[src/rtl/axi_slave_port_scheduler_if.sv]
// Bundle of the per-slave scheduling signals: master requests, the muxed
// AXI handshakes seen at the slave, and the resulting grants.
//   slave modport  : used by the scheduler (requests/handshakes in, grants out)
//   master modport : used by whatever drives requests and handshakes
interface axi_slave_port_scheduler_if #(
  parameter int NUM_M     = 3,
  parameter int MIDX_BITS = 2
);
  logic [NUM_M-1:0]     rd_req;
  logic [NUM_M-1:0]     wr_req;
  logic                 arvalid_s, arready_s;
  logic                 awvalid_s, awready_s;
  logic                 wvalid_s, wready_s, wlast_s;
  logic                 rvalid_s, rready_s, rlast_s;
  logic                 bvalid_s, bready_s;
  logic [NUM_M-1:0]     rd_gnt;
  logic [NUM_M-1:0]     wr_gnt;
  logic [MIDX_BITS-1:0] rd_idx;
  logic [MIDX_BITS-1:0] wr_idx;
  logic                 busy;
  logic                 timeout_err;

  modport slave (
    input  rd_req, wr_req,
    input  arvalid_s, arready_s, awvalid_s, awready_s,
    input  wvalid_s, wready_s, wlast_s,
    input  rvalid_s, rready_s, rlast_s,
    input  bvalid_s, bready_s,
    output rd_gnt, wr_gnt, rd_idx, wr_idx, busy, timeout_err
  );

  modport master (
    output rd_req, wr_req,
    output arvalid_s, arready_s, awvalid_s, awready_s,
    output wvalid_s, wready_s, wlast_s,
    output rvalid_s, rready_s, rlast_s,
    output bvalid_s, bready_s,
    input  rd_gnt, wr_gnt, rd_idx, wr_idx, busy, timeout_err
  );
endinterface

[src/rtl/axi_slave_port_scheduler.sv]
// Per-slave transaction scheduler: grants a single read or write transaction
// at a time to one of NUM_M masters, round-robin within each direction and
// alternating direction under contention. A watchdog releases a hung port.
// Ports:
//   clk  - clock
//   rst  - asynchronous active-low reset
//   bus  - request/handshake inputs and registered grant outputs (slave modport)
//
// state   | meaning
// --------+------------------------------------------------
// IDLE    | no owner; arbitrate pending requests
// RD_ADDR | read granted, waiting for AR handshake
// RD_DATA | read data phase, waiting for last R beat
// WR_ADDR | write granted, waiting for AW (W may finish first)
// WR_DATA | AW done, waiting for last W beat
// WR_RESP | write data done, waiting for B handshake
module axi_slave_port_scheduler #(
  parameter int NUM_M     = 3,
  parameter int MIDX_BITS = 2,
  parameter int TIMEOUT   = 256
) (
  input logic clk,
  input logic rst,
  axi_slave_port_scheduler_if.slave bus
);

  localparam int WD = (TIMEOUT > 0) ? $clog2(TIMEOUT + 1) : 1;
  localparam logic DIR_RD = 1'b0;
  localparam logic DIR_WR = 1'b1;

  typedef enum logic [2:0] {IDLE, RD_ADDR, RD_DATA, WR_ADDR, WR_DATA, WR_RESP} state_t;

  state_t               state_q, state_d;
  logic [NUM_M-1:0]     rd_gnt_q, rd_gnt_d, wr_gnt_q, wr_gnt_d;
  logic [MIDX_BITS-1:0] rd_idx_q, rd_idx_d, wr_idx_q, wr_idx_d;
  logic [MIDX_BITS-1:0] rd_ptr_q, rd_ptr_d, wr_ptr_q, wr_ptr_d;
  logic                 busy_q, busy_d, tmo_q, tmo_d;
  logic                 last_dir_q, last_dir_d, w_done_q, w_done_d;
  logic [WD-1:0]        wdog_q, wdog_d;

  logic ar_hs, aw_hs, w_hs, wl_hs, r_hs, rl_hs, b_hs, any_hs;
  logic [MIDX_BITS-1:0] rd_sel, wr_sel;

  // First requester strictly after ptr, wrapping; lowest offset wins.
  function automatic logic [MIDX_BITS-1:0] rr_pick(input logic [NUM_M-1:0] req,
                                                   input logic [MIDX_BITS-1:0] ptr);
    logic [MIDX_BITS-1:0] sel;
    int k;
    sel = ptr;
    for (int i = NUM_M; i >= 1; i--) begin
      k = (int'(ptr) + i) % NUM_M;
      if (req[k]) sel = MIDX_BITS'(k);
    end
    return sel;
  endfunction

  assign ar_hs  = bus.arvalid_s & bus.arready_s;
  assign aw_hs  = bus.awvalid_s & bus.awready_s;
  assign w_hs   = bus.wvalid_s & bus.wready_s;
  assign wl_hs  = w_hs & bus.wlast_s;
  assign r_hs   = bus.rvalid_s & bus.rready_s;
  assign rl_hs  = r_hs & bus.rlast_s;
  assign b_hs   = bus.bvalid_s & bus.bready_s;
  assign any_hs = ar_hs | aw_hs | w_hs | r_hs | b_hs;

  assign rd_sel = rr_pick(bus.rd_req, rd_ptr_q);
  assign wr_sel = rr_pick(bus.wr_req, wr_ptr_q);

  always_comb begin
    state_d    = state_q;
    rd_gnt_d   = rd_gnt_q;
    wr_gnt_d   = wr_gnt_q;
    rd_idx_d   = rd_idx_q;
    wr_idx_d   = wr_idx_q;
    rd_ptr_d   = rd_ptr_q;
    wr_ptr_d   = wr_ptr_q;
    last_dir_d = last_dir_q;
    w_done_d   = w_done_q;
    wdog_d     = wdog_q;
    tmo_d      = 1'b0;

    case (state_q)
      IDLE: begin
        // Under contention take the direction not served last time.
        if (|bus.rd_req && (!(|bus.wr_req) || last_dir_q == DIR_WR)) begin
          state_d    = RD_ADDR;
          rd_gnt_d   = NUM_M'(1) << rd_sel;
          rd_idx_d   = rd_sel + MIDX_BITS'(1);
          rd_ptr_d   = rd_sel;
          last_dir_d = DIR_RD;
          wdog_d     = '0;
        end else if (|bus.wr_req) begin
          state_d    = WR_ADDR;
          wr_gnt_d   = NUM_M'(1) << wr_sel;
          wr_idx_d   = wr_sel + MIDX_BITS'(1);
          wr_ptr_d   = wr_sel;
          last_dir_d = DIR_WR;
          wdog_d     = '0;
        end
      end
      RD_ADDR: if (ar_hs) state_d = RD_DATA;
      RD_DATA: if (rl_hs) state_d = IDLE;
      WR_ADDR: begin
        // Write data may complete before the address is accepted.
        if (wl_hs) w_done_d = 1'b1;
        if (aw_hs) state_d = (w_done_q || wl_hs) ? WR_RESP : WR_DATA;
      end
      WR_DATA: if (wl_hs) state_d = WR_RESP;
      WR_RESP: begin
        if (b_hs) begin
          state_d  = IDLE;
          w_done_d = 1'b0;
        end
      end
      default: state_d = IDLE;
    endcase

    if (state_q != IDLE) begin
      if (any_hs) wdog_d = '0;
      else if (wdog_q != '1) wdog_d = wdog_q + WD'(1);
      if (TIMEOUT != 0 && !any_hs && wdog_q == WD'(TIMEOUT - 1)) begin
        state_d  = IDLE;
        w_done_d = 1'b0;
        tmo_d    = 1'b1;
      end
    end

    // Ownership ends on the same edge that returns to IDLE.
    if (state_d == IDLE) begin
      rd_gnt_d = '0;
      wr_gnt_d = '0;
      rd_idx_d = '0;
      wr_idx_d = '0;
    end
    busy_d = (state_d != IDLE);
  end

  always_ff @(posedge clk or negedge rst) begin
    if (!rst) begin
      state_q    <= IDLE;
      rd_gnt_q   <= '0;
      wr_gnt_q   <= '0;
      rd_idx_q   <= '0;
      wr_idx_q   <= '0;
      rd_ptr_q   <= MIDX_BITS'(NUM_M - 1);
      wr_ptr_q   <= MIDX_BITS'(NUM_M - 1);
      busy_q     <= 1'b0;
      tmo_q      <= 1'b0;
      last_dir_q <= DIR_WR;
      w_done_q   <= 1'b0;
      wdog_q     <= '0;
    end else begin
      state_q    <= state_d;
      rd_gnt_q   <= rd_gnt_d;
      wr_gnt_q   <= wr_gnt_d;
      rd_idx_q   <= rd_idx_d;
      wr_idx_q   <= wr_idx_d;
      rd_ptr_q   <= rd_ptr_d;
      wr_ptr_q   <= wr_ptr_d;
      busy_q     <= busy_d;
      tmo_q      <= tmo_d;
      last_dir_q <= last_dir_d;
      w_done_q   <= w_done_d;
      wdog_q     <= wdog_d;
    end
  end

  assign bus.rd_gnt      = rd_gnt_q;
  assign bus.wr_gnt      = wr_gnt_q;
  assign bus.rd_idx      = rd_idx_q;
  assign bus.wr_idx      = wr_idx_q;
  assign bus.busy        = busy_q;
  assign bus.timeout_err = tmo_q;

endmodule

[src/flat_wrapper.sv]
// flat-port wrapper written by rule: the top's interface ports become plain ports
module axi_slave_port_scheduler_flat 
#(
  parameter int NUM_M     = 3,
  parameter int MIDX_BITS = 2,
  parameter int TIMEOUT   = 256
)
  (clk, rst, bus_rd_req, bus_wr_req, bus_arvalid_s, bus_arready_s, bus_awvalid_s, bus_awready_s, bus_wvalid_s, bus_wready_s, bus_wlast_s, bus_rvalid_s, bus_rready_s, bus_rlast_s, bus_bvalid_s, bus_bready_s, bus_rd_gnt, bus_wr_gnt, bus_rd_idx, bus_wr_idx, bus_busy, bus_timeout_err);
  axi_slave_port_scheduler_if #(.NUM_M(NUM_M), .MIDX_BITS(MIDX_BITS)) bus_i ();
  input logic clk;
  input logic rst;
  input wire logic [$bits(bus_i.rd_req)-1:0] bus_rd_req;
  input wire logic [$bits(bus_i.wr_req)-1:0] bus_wr_req;
  input wire logic [$bits(bus_i.arvalid_s)-1:0] bus_arvalid_s;
  input wire logic [$bits(bus_i.arready_s)-1:0] bus_arready_s;
  input wire logic [$bits(bus_i.awvalid_s)-1:0] bus_awvalid_s;
  input wire logic [$bits(bus_i.awready_s)-1:0] bus_awready_s;
  input wire logic [$bits(bus_i.wvalid_s)-1:0] bus_wvalid_s;
  input wire logic [$bits(bus_i.wready_s)-1:0] bus_wready_s;
  input wire logic [$bits(bus_i.wlast_s)-1:0] bus_wlast_s;
  input wire logic [$bits(bus_i.rvalid_s)-1:0] bus_rvalid_s;
  input wire logic [$bits(bus_i.rready_s)-1:0] bus_rready_s;
  input wire logic [$bits(bus_i.rlast_s)-1:0] bus_rlast_s;
  input wire logic [$bits(bus_i.bvalid_s)-1:0] bus_bvalid_s;
  input wire logic [$bits(bus_i.bready_s)-1:0] bus_bready_s;
  output wire logic [$bits(bus_i.rd_gnt)-1:0] bus_rd_gnt;
  output wire logic [$bits(bus_i.wr_gnt)-1:0] bus_wr_gnt;
  output wire logic [$bits(bus_i.rd_idx)-1:0] bus_rd_idx;
  output wire logic [$bits(bus_i.wr_idx)-1:0] bus_wr_idx;
  output wire logic [$bits(bus_i.busy)-1:0] bus_busy;
  output wire logic [$bits(bus_i.timeout_err)-1:0] bus_timeout_err;
  assign bus_i.rd_req = bus_rd_req;
  assign bus_i.wr_req = bus_wr_req;
  assign bus_i.arvalid_s = bus_arvalid_s;
  assign bus_i.arready_s = bus_arready_s;
  assign bus_i.awvalid_s = bus_awvalid_s;
  assign bus_i.awready_s = bus_awready_s;
  assign bus_i.wvalid_s = bus_wvalid_s;
  assign bus_i.wready_s = bus_wready_s;
  assign bus_i.wlast_s = bus_wlast_s;
  assign bus_i.rvalid_s = bus_rvalid_s;
  assign bus_i.rready_s = bus_rready_s;
  assign bus_i.rlast_s = bus_rlast_s;
  assign bus_i.bvalid_s = bus_bvalid_s;
  assign bus_i.bready_s = bus_bready_s;
  assign bus_rd_gnt = bus_i.rd_gnt;
  assign bus_wr_gnt = bus_i.wr_gnt;
  assign bus_rd_idx = bus_i.rd_idx;
  assign bus_wr_idx = bus_i.wr_idx;
  assign bus_busy = bus_i.busy;
  assign bus_timeout_err = bus_i.timeout_err;
  axi_slave_port_scheduler #(.NUM_M(NUM_M), .MIDX_BITS(MIDX_BITS), .TIMEOUT(TIMEOUT)) u_core (.clk(clk), .rst(rst), .bus(bus_i));
endmodule
[config.mk]
export PLATFORM = ihp-sg13g2
export DESIGN_NAME = axi_slave_port_scheduler_flat
export DESIGN_NICKNAME = d
export VERILOG_FILES = /design/src/rtl/axi_slave_port_scheduler_if.sv /design/src/rtl/axi_slave_port_scheduler.sv /design/src/flat_wrapper.sv
export SDC_FILE = /design/constraint.sdc
export NUM_CORES = 1
export LEC_CHECK = 0
export ABC_AREA = 1
export BUFFER_PORTS_ARGS = -buffer_cell sg13g2_buf_2
export CAP_MARGIN = 10
export CORE_MARGIN = 17
export CORE_UTILIZATION = 50
export DETAILED_ROUTE_END_ITERATION = 8
export PLACE_DENSITY = 0.78
export SLEW_MARGIN = 5
export SYNTH_ARGS = -nofsm -noshare
export SYNTH_HDL_FRONTEND = slang
export SYNTH_SLANG_ARGS = --single-unit
[constraint.sdc]
create_clock -name clk -period 1.8 [get_ports clk]
set_input_delay 0.36 -clock clk [delete_from_list [all_inputs] [get_ports clk]]
set_output_delay 0.36 -clock clk [all_outputs]
set_load 0.1 [all_outputs]
# After elaboration in Yosys (flattened, before gate mapping)
# Cells that the tools add are included.
[op_classes]
add_sub_neg = 9
multipliers = 0
div = 6
magnitude_cmp = 6
eq_ne = 8
shift = 2
muxes = 64
n_bitwise = 12
n_reduce_logical = 21
[op_table]
columns = ["op", "n"]
rows = [
  ["$lt 32x4->1 const B", 6],
  ["$mod 32x3->32 const B", 6],
  ["$mux 9", 6],
  ["$mux 3", 16],
  ["$mux 2", 13],
  ["$mux 1", 21],
  ["$pmux 3 s6", 1],
  ["$add 2x2->3 const B", 4],
  ["$bmux 1 s2", 6],
  ["$add 9x1->9 const B", 1],
  ["$eq 9x8->1 const B", 1],
  ["$ne 9x9->1 const B", 1],
  ["$reduce_bool 2->1", 4],
  ["$and 1x1->1", 7],
  ["$add 2x1->3 const B", 2],
  ["$eq 3x2->1 const B", 2],
  ["$eq 3x3->1 const B", 2],
  ["$logic_not 3->1", 2],
  ["$reduce_and 2->1", 3],
  ["$reduce_and 3->1", 2],
  ["$reduce_bool 3->1", 2],
  ["$reduce_or 3->1", 2],
  ["$shl 1x2->3 const A", 2],
  ["$add 2x1->2 const B", 2],
  ["other kinds (8)", 14],
]
[word_totals]
register_bits = 30
latch_bits = 0
ramBits = 0
rom_bits = 0
inputBits = 20
elab_cells = 140
memories = 0

# Logic depth before layout (Yosys ltp)
# Gate-level depths: netlist of the first run.
[depth]
ltp_word = 13
depth_mapped = 12
mapped_depth_nobuf = 12

# Least setup slack after synthesis of the first run
# OpenSTA, ideal clock, no wires.
[synth_path]
path_kind = "input port to flip-flop"
startpoint = "in bus_wr_req[1]"
endpoint = "reg u_core.wr_idx_q[1] (netlist: u_core.bus.wr_idx[1])"
setup_ps = 120
arrival_ps = 1225
required_ps = 1680
slack_ps = 455
path_stages = 12
n_path_buf = 0
path_cell_list = "inv_1 > nand2_1 > inv_1 > o21ai_1 > inv_1 > nor3_2 > inv_2 > nand2_1 > nor2_2 > nor2b_2 > nand3_1 > nand2_1"
[synth_via]
elab_chain_len = 11
[synth_lines]
columns = ["item", "line", "source"]
rows = [
  ["start, declared", "flat_wrapper.sv:13", "input wire logic [$bits(bus_i.wr_req)-1:0] bus_wr_req;"],
  ["$reduce_or 3->1 *", "axi_slave_port_scheduler.sv:85, axi_slave_port_scheduler.sv:92", ""],
  ["$logic_not 1->1", "axi_slave_port_scheduler.sv:85", "if (|bus.rd_req && (!(|bus.wr_req) || last_dir_q == DIR_WR)) begin"],
  ["$logic_or 1x1->1", "axi_slave_port_scheduler.sv:85", ""],
  ["$logic_and 1x1->1", "axi_slave_port_scheduler.sv:85", ""],
  ["$mux 3 *", "axi_slave_port_scheduler.sv:85", ""],
  ["$pmux 3 s6 *", "axi_slave_port_scheduler.sv:82", "case (state_q)"],
  ["$mux 3", "axi_slave_port_scheduler.sv:121", "if (TIMEOUT != 0 && !any_hs && wdog_q == WD'(TIMEOUT - 1)) begin"],
  ["$mux 3 *", "axi_slave_port_scheduler.sv:118", "if (state_q != IDLE) begin"],
  ["named net u_core.state_d[1]", "axi_slave_port_scheduler.sv:33", "state_t state_q, state_d;"],
  ["$logic_not 3->1 *", "axi_slave_port_scheduler.sv:129", "if (state_d == IDLE) begin"],
  ["$ne 2x2->1 (no line) or $reduce_bool 2->1 (tied branches)", "--", ""],
  ["$reduce_and 3->1 (no line)", "--", ""],
  ["end signal, assigned", "axi_slave_port_scheduler.sv:157", "wr_idx_q <= wr_idx_d;"],
  ["end, declared", "axi_slave_port_scheduler.sv:35", "logic [MIDX_BITS-1:0] rd_idx_q, rd_idx_d, wr_idx_q, wr_idx_d;"],
]
# Mark *: on every way through the listed nets, which the timed path passes. The rest lies on a longest branch. The select of a mux whose other input is x is not followed.
# A chain may end at the register's enable or synchronous reset.

# Worst setup path after layout of the first run
[layout_path]
startpoint = "reg u_core.wdog_q[0]"
endpoint = "reg u_core.rd_idx_q[1] (netlist: u_core.bus.rd_idx[1])"
[layout_via]
elab_chain_len = 7
[layout_lines]
columns = ["item", "line", "source"]
rows = [
  ["start, declared", "axi_slave_port_scheduler.sv:39", "logic [WD-1:0] wdog_q, wdog_d;"],
  ["start signal, assigned", "axi_slave_port_scheduler.sv:164", "wdog_q <= wdog_d;"],
  ["$eq 9x8->1 *", "axi_slave_port_scheduler.sv:121", ""],
  ["$logic_and 1x1->1 *", "axi_slave_port_scheduler.sv:121", ""],
  ["$mux 3 *", "axi_slave_port_scheduler.sv:121", ""],
  ["$mux 3 *", "axi_slave_port_scheduler.sv:118", ""],
  ["$logic_not 3->1 *", "axi_slave_port_scheduler.sv:129", ""],
  ["$reduce_bool 2->1 (no line)", "--", ""],
  ["$reduce_and 2->1 (no line)", "--", ""],
  ["end signal, assigned", "axi_slave_port_scheduler.sv:156", "rd_idx_q <= rd_idx_d;"],
  ["end, declared", "axi_slave_port_scheduler.sv:35", ""],
]
# Mark *: on every way between the ends. The rest lies on a longest branch, timed or not.

==> results of run 1 <==
## layout by cell type (no fill, tap or decap)
master and instances:
nand3_1 14, nand3b_1 3, nand2b_1 5, inv_1 35, nand2_2 4, a22oi_1 10, nor2_2 4, dfrbpq_1 30
xor2_1 2, a21oi_1 8, nand2_1 32, nor3_2 2, a221oi_1 2, inv_4 1, nor2b_2 3, o21ai_1 14
nor3_1 9, nand4_1 1, buf_4 9, xnor2_1 1, buf_1 4, buf_2 32, a21o_1 2, nor2b_1 5
inv_2 4, nor2_1 9
## layer usage
layer,vias to the layer above,track usage (%)
Metal2,555,16.3
Metal5,-,0
Metal3,27,8.40
Metal4,4,0
Metal1,768,-
## worst max-delay path by stage
stage	from	end
floorplan	bus_wr_req[1]	u_core.bus.wr_idx[1]$_DFFE_PN0P_
global placement	bus_wr_req[0]	u_core.bus.wr_idx[1]$_DFFE_PN0P_
detailed placement	bus_wr_req[0]	u_core.bus.rd_idx[1]$_DFFE_PN0P_
CTS	u_core.wdog_q[0]$_DFF_PN0_	u_core.bus.rd_idx[1]$_DFFE_PN0P_
global route	u_core.wdog_q[0]$_DFF_PN0_	u_core.bus.wr_idx[1]$_DFFE_PN0P_
finish	u_core.wdog_q[0]$_DFF_PN0_	u_core.bus.rd_idx[1]$_DFFE_PN0P_
## state kept, by name, indices dropped and copies added, names as in the netlist
signal / count
u_core.bus.wr_idx: 2
u_core.bus.busy: 1
u_core.bus.wr_gnt: 3
u_core.rd_ptr_q: 2
u_core.wr_ptr_q: 2
u_core.state_q: 3
u_core.bus.timeout_err: 1
u_core.w_done_q: 1
u_core.last_dir_q: 1
u_core.wdog_q: 9
u_core.bus.rd_gnt: 3
u_core.bus.rd_idx: 2
## logic make-up after synthesis
kind of cell | synth area share (%)
xor+xnor | 1.50
flops | 50.7
compound gates | 12.5
simple gates | 27.7
buf+inv | 7.57
## tightest hold or removal path, delay by kind of cell (launching register included)
kind | cells | cell delay (ns)
AOI/OAI and AO/OA | 1 | 0.05
buffers and inverters | 1 | 0.04
DFF | 1 | 0.18
## cell type report
| cell class | count | share of cell area, % |
|---|---|---|
| sequential | 30 | 43.7 |
| multi-input combinational | 130 | 36.0 |
| inverter | 38 | 6.53 |
| clock inverter | 2 | 0.324 |
| timing repair buffer | 36 | 9.50 |
| clock buffer | 9 | 3.89 |
## power breakdown
| group | total (µW) | internal, µW | switching, µW |
|---|---|---|---|
| Clock | 333 | 185 | 148 |
| Combinational | 923 | 261 | 662 |
| Sequential | 1230 | 1170 | 67.9 |
## metrics by stage
stage | cell area (µm²) | worst slack, ns
after CTS | 3360 | 0.257
final | 3360 | 0.250
after global routing | 3360 | 0.0631
after detailed placement | 3220 | 0.199
after global placement | 3220 | 0.226
after floorplan | 2900 | 0.455
==> results.py, run 1 <==
metrics = {
    "run_status": {
        "status": "complete, no violations",
    },
    "synth": {
        "synth_area_um2": 2900,
        "yosys_register_bits": 30,
        "yosysSeqAreaShare_pct": 50.7,
        "synthMostInstantiatedCell": "inv_1",
        "synth_nets": 218,
        "synthFlopType": "dfrbpq_1",
        "synthTopCellsByCount": "inv_1 (33), nand2_1 (32), dfrbpq_1 (30)",
        "syn-mean-instance-area_um2": 14.6,
        "yosysWarnings": 1,
        "synth_cells": 198,
        "synthTopCellsByArea": "dfrbpq_1 (51%), nand2_1 (8.0%), inv_1 (6.2%)",
        "yosysTopAreaCell": "dfrbpq_1",
        "synth_top_cell_area_share_pct": 50.7,
        "synth.distinct_cells": 23,
    },
    "worst_hold_path": {
        "hp-class": "reg2reg",
        "worstHoldEndpoint": "u_core.bus.rd_gnt[1]$_DFFE_PN0P_",
        "whs_path_depth": 2,
        "worstHoldStart": "u_core.bus.rd_gnt[1]$_DFFE_PN0P_",
    },
    "power_and_ir_drop": {
        "power.density_nw_per_um2": 741,
        "power_uw": 2490,
        "ir_drop_uv": 4460,
        "leakagePower_uw": 0.147,
    },
    "place": {
        "portBuffers": 31,
        "gp_congestion": 0.475,
        "dp.cells": 234,
        "post-dp-hpwl_um": 3890,
    },
    "routing": {
        "num_vias": 1354,
        "highest_layer": "Metal5",
        "avgViaCountPerCell": 5.53,
        "wl_metal4_um": 51,
        "drt_iter0_drc": 71,
        "postRouteAntennaNets": 0,
        "dr_wl_metal3_um": 1840,
        "drt-total-wl_um": 4820,
        "drcViolationCount": 0,
        "wl_per_cell_um": 19.7,
        "first_pass_iters": 5,
        "metal2_length_um": 2910,
    },
    "setup_path": {
        "slowest_stage": "dfrbpq_1",
        "crit_family": "simple AND/OR/NAND/NOR gates",
        "crit_chain": "nand2_2 > nor3_2 > nand3_1 > nor2b_2 > nand3_1 > nand2_1 > nand3_1 > nor2_2 > nor2b_2 > nand3_1 > nand2_1",
        "worst_path_largest_cell_delay_ns": 0.22,
        "critical_path_cell_count": 11,
        "critical_path_class": "reg2reg",
        "r2r_start": "u_core.wdog_q[0]$_DFF_PN0_",
        "cp.required_ns": 1.90,
        "reg2reg_slack_ns": 0.25,
        "r2r_cells": 11,
        "r2r_end": "u_core.bus.rd_idx[1]$_DFFE_PN0P_",
        "cp_max_fo": 5,
        "crit_arrival_ns": 1.65,
        "crit_path_end_kind": "register",
        "startpoint_type": "register",
        "path_buf_inv": 0,
        "critical_path.most_common_cell": "nand3_1",
    },
    "floorplan": {
        "rows": 19,
        "die_h_um": 110,
        "core_um2": 5450,
        "die_area_um2": 12100,
        "die_x_um": 110,
        "io_pins": 32,
        "nWellTaps": 0,
        "initial_utilization_pct": 53.2,
    },
    "layout": {
        "fin_util_pct": 61.7,
        "layout.nets": 265,
        "multi_input_area_um2": 1210,
        "antennaDiodeCount": 0,
        "instances_no_fill": 245,
        "post_route_cells_drive_above_1_share_pct": 24.1,
        "fillCellCount": 293,
        "syn2layout_area_growth_pct": 15.9,
        "seqCellArea_um2": 1470,
    },
    "clock_network": {
        "cts_sinks": 30,
        "htreeDepth": 3,
        "cts.repair.resized": 0,
        "cts_buffers": 9,
        "clk_transition_reported_paths_ns": 0.03,
        "cts_tree": "built",
        "cts_root_buffer": "buf_4",
        "cts_setup_buffers": 0,
        "cts_hold_buffers": 0,
        "clockBufferDepth": 2,
        "clkLatencyLatePin_ns": 0.21,
    },
    "grt": {
        "grt_antenna_before_repair": 0,
        "grt_pass1_vias": 1354,
        "track_usage_pct": 5.92,
        "grt_pass1_wl_um": 7960,
        "grt_max_degree": 9,
        "grt.overflow.total": 0,
    },
    "timing": {
        "drv_slew": 0,
        "holdWs_ns": 0.299,
        "fanout_violations": 0,
        "setup_violations": 0,
        "timing.final.crit_share_pct": 86.1,
        "rsz0062_at_grt": "no",
        "finalClockSkew_ns": 0.00387,
        "timing.final.crit_period_ns": 1.55,
        "fmax_ghz": 0.645,
        "tightestPinTransition_ns": 0.239,
        "tns_ns": 0,
        "finalHoldViolCount": 0,
        "max-slew-margin-rel_pct": 90.5,
    },
    "flow_run": {
        "cap_violations": 0,
    },
}
(Power assumes the default switching activity.)
==> inputs of run 2 (changes only) <==
--- a/config.mk
+++ b/config.mk
@@ -12,5 +12,5 @@
 export CORE_UTILIZATION = 50
 export DETAILED_ROUTE_END_ITERATION = 8
-export PLACE_DENSITY = 0.78
+export PLACE_DENSITY = 0.81
 export SLEW_MARGIN = 5
 export SYNTH_ARGS = -nofsm -noshare
==> constraint.sdc (replaced) <==
create_clock -name clk -period 1.3 [get_ports clk]
set_input_delay 0 -clock clk [delete_from_list [all_inputs] [get_ports clk]]
set_output_delay 0 -clock clk [all_outputs]
set_load 0.1 [all_outputs]
==> run 2 against run 1 <==
The run now ends with negative setup slack unresolved. Sequential power grew 39%. Combinational power grew 44%. Non-clock buffer count grew 20. Fmax grew 13%. First-iteration DRC count grew 8.5%. Clock skew grew 0.0027 ns. Largest cell class unchanged.
==> results.py, run 2 (synthesis results as in run 1) <==
metrics = {
    "layout": {
        "regMostFlops": "u_core.wdog_q",
        "post_route_cells_drive_above_1_share_pct": 23.0,
        "syn2layout_area_growth_pct": 22.5,
        "stdcell_area_um2": 3550,
        "multi_input_area_um2": 1220,
        "largest_reg_flops": 9,
        "mostFrequentLayoutCells": "inv_1 (35), nand2_1 (32), buf_2 (32), buf_1 (29), dfrbpq_1 (28)",
        "antennaDiodeCount": 0,
        "instances_no_fill": 270,
        "seqCellArea_um2": 1470,
        "fillCellCount": 274,
        "fin_util_pct": 65.2,
        "layout.nets": 285,
        "mostFrequentLayoutCell": "inv_1",
    },
    "clock_network": {
        "cts_root_buffer": "buf_4",
        "clockBufferDepth": 2,
        "cts_buffers": 9,
        "htreeDepth": 3,
        "cts_sinks": 30,
        "clkLatencyLatePin_ns": 0.22,
        "clk_transition_reported_paths_ns": 0.04,
        "cts_tree": "built",
    },
    "timing": {
        "timing.final.crit_period_ns": 1.37,
        "fmax_ghz": 0.732,
        "setup_violations": 10,
        "tightestPinTransition_ns": 0.278,
        "rsz0062_at_grt": "yes",
        "finalHoldViolCount": 0,
        "fanout_violations": 0,
        "fin_ws_ns": -0.0665,
        "finalClockSkew_ns": 0.00656,
        "drv_slew": 0,
        "max-slew-margin-rel_pct": 88.9,
        "timing.final.crit_share_pct": 105,
    },
    "grt": {
        "grt.overflow.total": 0,
        "grt_pass1_vias": 1412,
        "grt_pass1_wl_um": 8240,
        "track_usage_pct": 6.13,
        "grt_antenna_before_repair": 0,
        "grt_max_degree": 9,
    },
    "routing": {
        "drcViolationCount": 0,
        "drt-total-wl_um": 5150,
        "postRouteAntennaNets": 0,
        "num_vias": 1457,
        "first_pass_iters": 4,
        "drt_iter0_drc": 77,
        "avgViaCountPerCell": 5.40,
        "wl_per_cell_um": 19.1,
    },
    "run_status": {
        "status": "finished, violations left",
        "violations": "negative setup slack",
    },
    "floorplan": {
        "die_x_um": 110,
        "io_pins": 32,
        "nWellTaps": 0,
        "core_um2": 5450,
        "die_area_um2": 12100,
        "initial_utilization_pct": 53.2,
        "die_h_um": 110,
        "rows": 19,
    },
    "place": {
        "place_area_um2": 3290,
        "dp.cells": 244,
        "post-dp-hpwl_um": 3840,
        "gp_congestion": 0.492,
        "portBuffers": 31,
        "pre_cts_slack_ns": -0.00718,
    },
    "power_and_ir_drop": {
        "p_sw_share_pct": 35.1,
        "combPwrFrac_pct": 37.3,
        "power.density_nw_per_um2": 1000,
        "power_frac_clock_pct": 14.7,
        "leakagePower_uw": 0.139,
        "p_sw_uw": 1250,
        "ir_drop_uv": 11200,
        "p_seq_share_pct": 48.0,
        "p_int_uw": 2310,
        "power_uw": 3560,
    },
    "setup_path": {
        "crit_path_start": "u_core.wdog_q[1]$_DFF_PN0_",
        "crit_arrival_ns": 1.47,
        "startpoint_type": "register",
        "critical_path_class": "reg2reg",
        "cp.required_ns": 1.40,
        "cp_max_fo": 5,
        "r2r_start": "u_core.wdog_q[1]$_DFF_PN0_",
        "crit_path_end_kind": "register",
    },
    "worst_hold_path": {
        "hp-class": "in2async",
    },
    "flow_run": {
        "cap_violations": 0,
    },
}
[run 2: critical path, stage by stage, from the launching register on]
cell	delay, ns
dfrbpq_2	0.19
nand2_2	0.06
nor3_2	0.09
nand3_1	0.13
nor2b_2	0.08
nand3_1	0.17
nand3_1	0.09
nand3_1	0.10
nor2_2	0.16
nor2b_2	0.07
nand3_1	0.06
nand2_1	0.05
[run 2: layout make-up]
| cell class | instances | share of cell area [%] |
|---|---|---|
| timing repair buffer | 56 | 13.1 |
| multi-input combinational | 130 | 34.2 |
| clock buffer | 14 | 4.70 |
| clock inverter | 2 | 0.307 |
| inverter | 38 | 6.18 |
| sequential | 30 | 41.5 |
[run 2: metal layers]
metal | track usage [%] | routed length (µm) | vias to the layer above | share of wire (%)
Metal1 | - | - | 810 | -
Metal3 | 9.10 | 2050 | 39 | 40
Metal2 | 16.2 | 2910 | 608 | 56
Metal4 | 0.158 | 188 | 0 | 3.7
Metal5 | 0 | 0 | - | 0
[run 2: metrics by stage]
| step | hold slack, ns | setup TNS, ns |
|---|---|---|
| after floorplan | 0.0970 | -0.0158 |
| after global placement | 0.252 | 0 |
| after detailed placement | 0.246 | -0.0106 |
| after CTS | 0.0199 | -0.00103 |
| after global routing | 0.0121 | -1.48 |
| final | 0.0224 | -0.579 |
[run 2: power groups by stage]
stage / logic (µW) / registers [µW] / clock network, µW
floorplan: 651 / 2080 / 0
global route: 1460 / 1730 / 577
CTS: 1320 / 1710 / 536
detailed placement: 1280 / 1730 / 0
global placement: 1280 / 1720 / 0
finish: 1330 / 1710 / 523
[run 2: path summary, 6_finish.rpt]
check | to | depth (start not counted) | slack [ns]
max | u_core.bus.rd_gnt[2]$_DFFE_PN0P_ | 11 | -0.07
min | u_core.bus.rd_gnt[0]$_DFFE_PN0P_ | 1 | 0.02
max reg2reg | u_core.bus.rd_gnt[2]$_DFFE_PN0P_ | 11 | -0.07
min reg2reg | u_core.bus.rd_gnt[1]$_DFFE_PN0P_ | 2 | 0.30
max in group asynchronous | u_core.w_done_q$_DFF_PN0_ | 3 | 0.92
min in group clk | u_core.bus.wr_gnt[2]$_DFFE_PN0P_ | 5 | 0.10
[run 2: timing repair]
action                                  CTS  global route
pin swaps                                 0             4
setup buffers                             7             6
endpoints found under the setup margin    5            18
hold buffers                              0             0
resized for setup                         0             1
==> inputs of run 3 (changes only) <==
- PLACE_DENSITY: 0.81 -> 0.78
- clock period: 1.3 -> 1.4 ns (I/O delays scaled with it)
==> run 3 against run 2 <==
Count of clock-buffer cells in the layout is 5 lower. Fmax is 2.3% lower. Clock power is 16% lower. Largest cell class unchanged. Global-route usage is 0.11 points lower. Power is 4.7% lower. The flow now finishes without violations. Largest power group unchanged. Critical path type unchanged. Setup slack better by 0.068 ns. Routed wire length is 1.0% higher. Via count is 3.3% higher. Sequential cell count stayed put.
==> results.py, run 3 (synthesis results as in run 1) <==
metrics = {
    "timing": {
        "tns_ns": 0,
        "setup_violations": 0,
        "fin_ws_ns": 0.00161,
        "finalClockSkew_ns": 0.00515,
        "timing.final.crit_share_pct": 99.9,
        "finalHoldViolCount": 0,
        "timing.final.crit_period_ns": 1.40,
        "max-slew-margin-rel_pct": 91.0,
        "drv_slew": 0,
        "tightestPinTransition_ns": 0.227,
        "fmax_ghz": 0.715,
        "rsz0062_at_grt": "yes",
        "fanout_violations": 0,
    },
    "floorplan": {
        "die_area_um2": 12100,
        "die_h_um": 110,
        "core_um2": 5450,
        "rows": 19,
        "die_x_um": 110,
        "io_pins": 32,
        "nWellTaps": 0,
        "initial_utilization_pct": 53.2,
    },
    "layout": {
        "fin_util_pct": 65.5,
        "syn2layout_area_growth_pct": 23.1,
        "seqCellArea_um2": 1480,
        "instances_no_fill": 268,
        "multi_input_area_um2": 1220,
        "fillCellCount": 295,
        "mostFrequentLayoutCells": "inv_1 (34), buf_2 (31), nand2_1 (30), buf_1 (27), dfrbpq_1 (24)",
        "antennaDiodeCount": 0,
        "mostFrequentLayoutCell": "inv_1",
        "largest_reg_flops": 9,
        "layout.nets": 288,
        "post_route_cells_drive_above_1_share_pct": 25.7,
        "regMostFlops": "u_core.wdog_q",
    },
    "setup_path": {
        "crit_path_end_kind": "register",
        "cp_max_fo": 5,
        "r2r_start": "u_core.wdog_q[1]$_DFF_PN0_",
        "crit_chain": "nand2_2 > nor3_2 > nand3_1 > nor2b_2 > nand3_1 > buf_1 > nand3_1 > nand3_1 > nor2_2 > buf_8 > nor2b_2 > nand3_1 > nand2_1",
        "crit_path_start": "u_core.wdog_q[1]$_DFF_PN0_",
        "startpoint_type": "register",
        "critical_path.most_common_cell": "nand3_1",
        "crit_arrival_ns": 1.49,
        "crit_family": "simple AND/OR/NAND/NOR gates",
        "worst_path_largest_cell_delay_ns": 0.20,
        "path_buf_inv": 2,
        "cp.required_ns": 1.50,
        "critical_path_class": "reg2reg",
        "slowest_stage": "dfrbpq_2",
    },
    "grt": {
        "grt_use_metal4_pct": 0,
        "grt.metal3_usage_pct": 8.93,
        "grt_pass1_wl_um": 8090,
        "grt.overflow.total": 0,
        "grt-busiest-layer": "Metal2",
        "grt_antenna_before_repair": 0,
        "grt_max_degree": 9,
        "track_usage_pct": 6.02,
        "metal2_usage_pct": 16.1,
        "grt_pass1_vias": 1428,
    },
    "place": {
        "dp.cells": 239,
        "post-dp-hpwl_um": 3860,
        "pre_cts_slack_ns": -0.000119,
        "gp_congestion": 0.482,
        "portBuffers": 31,
    },
    "routing": {
        "num_vias": 1505,
        "wl_per_cell_um": 19.4,
        "first_pass_iters": 4,
        "wl_metal4_um": 132,
        "metal2_length_um": 3010,
        "drt_iter0_drc": 83,
        "postRouteAntennaNets": 0,
        "drcViolationCount": 0,
        "dr_wl_metal3_um": 2060,
        "drt-total-wl_um": 5200,
        "avgViaCountPerCell": 5.62,
    },
    "worst_hold_path": {
        "hp-class": "in2async",
    },
    "power_and_ir_drop": {
        "power_frac_clock_pct": 13.0,
        "leakagePower_uw": 0.134,
        "p_int_uw": 2190,
        "p_sw_uw": 1200,
        "p_sw_share_pct": 35.5,
        "power.density_nw_per_um2": 951,
        "p_seq_share_pct": 47.0,
        "combPwrFrac_pct": 40.0,
        "ir_drop_uv": 5980,
    },
    "clock_network": {
        "htreeDepth": 3,
        "clockBufferDepth": 2,
        "clk_transition_reported_paths_ns": 0.04,
        "cts_tree": "built",
        "cts_root_buffer": "buf_4",
        "cts_sinks": 30,
        "cts_buffers": 9,
        "clkLatencyLatePin_ns": 0.22,
    },
    "flow_run": {
        "cap_violations": 0,
    },
    "run_status": {
        "status": "complete, no violations",
    },
}
==> run 3: cell count changes in the layout (fill, tap and decap cells not counted), moves of 2 or more <==
cell / delta
nand2_1: -2
buf_1: -2
dfrbpq_2: +4
dfrbpq_1: -4
nand2_2: +2
==> run 3: power by group through the flow <==
stage	logic (µW)	registers, µW	clock network [µW]
6_report	1360	1590	441
5_1_grt	1470	1610	492
4_1_cts	1210	1590	449
3_5_place_dp	1210	1600	0
3_3_place_gp	1190	1590	0
2_1_floorplan	605	1930	0
==> run 3: cell type report <==
| type | instances | share of cell area [%] |
|---|---|---|
| Sequential cell | 30 | 41.5 |
| Multi-Input combinational cell | 130 | 34.3 |
| Timing Repair Buffer | 59 | 14.0 |
| Inverter | 38 | 6.20 |
| Clock buffer | 9 | 3.66 |
| Clock inverter | 2 | 0.305 |
==> run 3: through the flow <==
step	hold slack, ns	power [µW]	area [µm²]
after floorplan	0.0970	2530	2900
after global placement	0.256	2780	3250
after detailed placement	0.257	2800	3250
after CTS	0.0293	3250	3420
after global routing	0.0152	3570	3570
final	0.0233	3390	3570
==> run 3: path summary, 6_finish.rpt <==
kind	slack [ns]	cells after the start	to
max in group asynchronous	1.08	2	u_core.wdog_q[6]$_DFF_PN0_
hold reg to reg	0.30	2	u_core.bus.rd_idx[0]$_DFFE_PN0P_
setup / recovery	0.002	13	u_core.bus.wr_idx[1]$_DFFE_PN0P_
hold / removal	0.02	1	u_core.wdog_q[0]$_DFF_PN0_
setup reg to reg	0.002	13	u_core.bus.wr_idx[1]$_DFFE_PN0P_
min in group clk	0.07	5	u_core.state_q[2]$_DFF_PN0_
==> run 3: per-layer routing <==
layer,up-vias,share of wire [%]
Metal4,0,2.5
Metal3,35,40
Metal5,-,0
Metal2,659,58
Metal1,811,-
==> run 3: timing repair <==
item / in CTS / in global routing
hold buffers: 0 / 0
gates resized for setup: 3 / 7
setup buffers: 3 / 15
setup endpoints to repair: 1 / 11
gates cloned: 0 / 0
pin swaps: 2 / 7
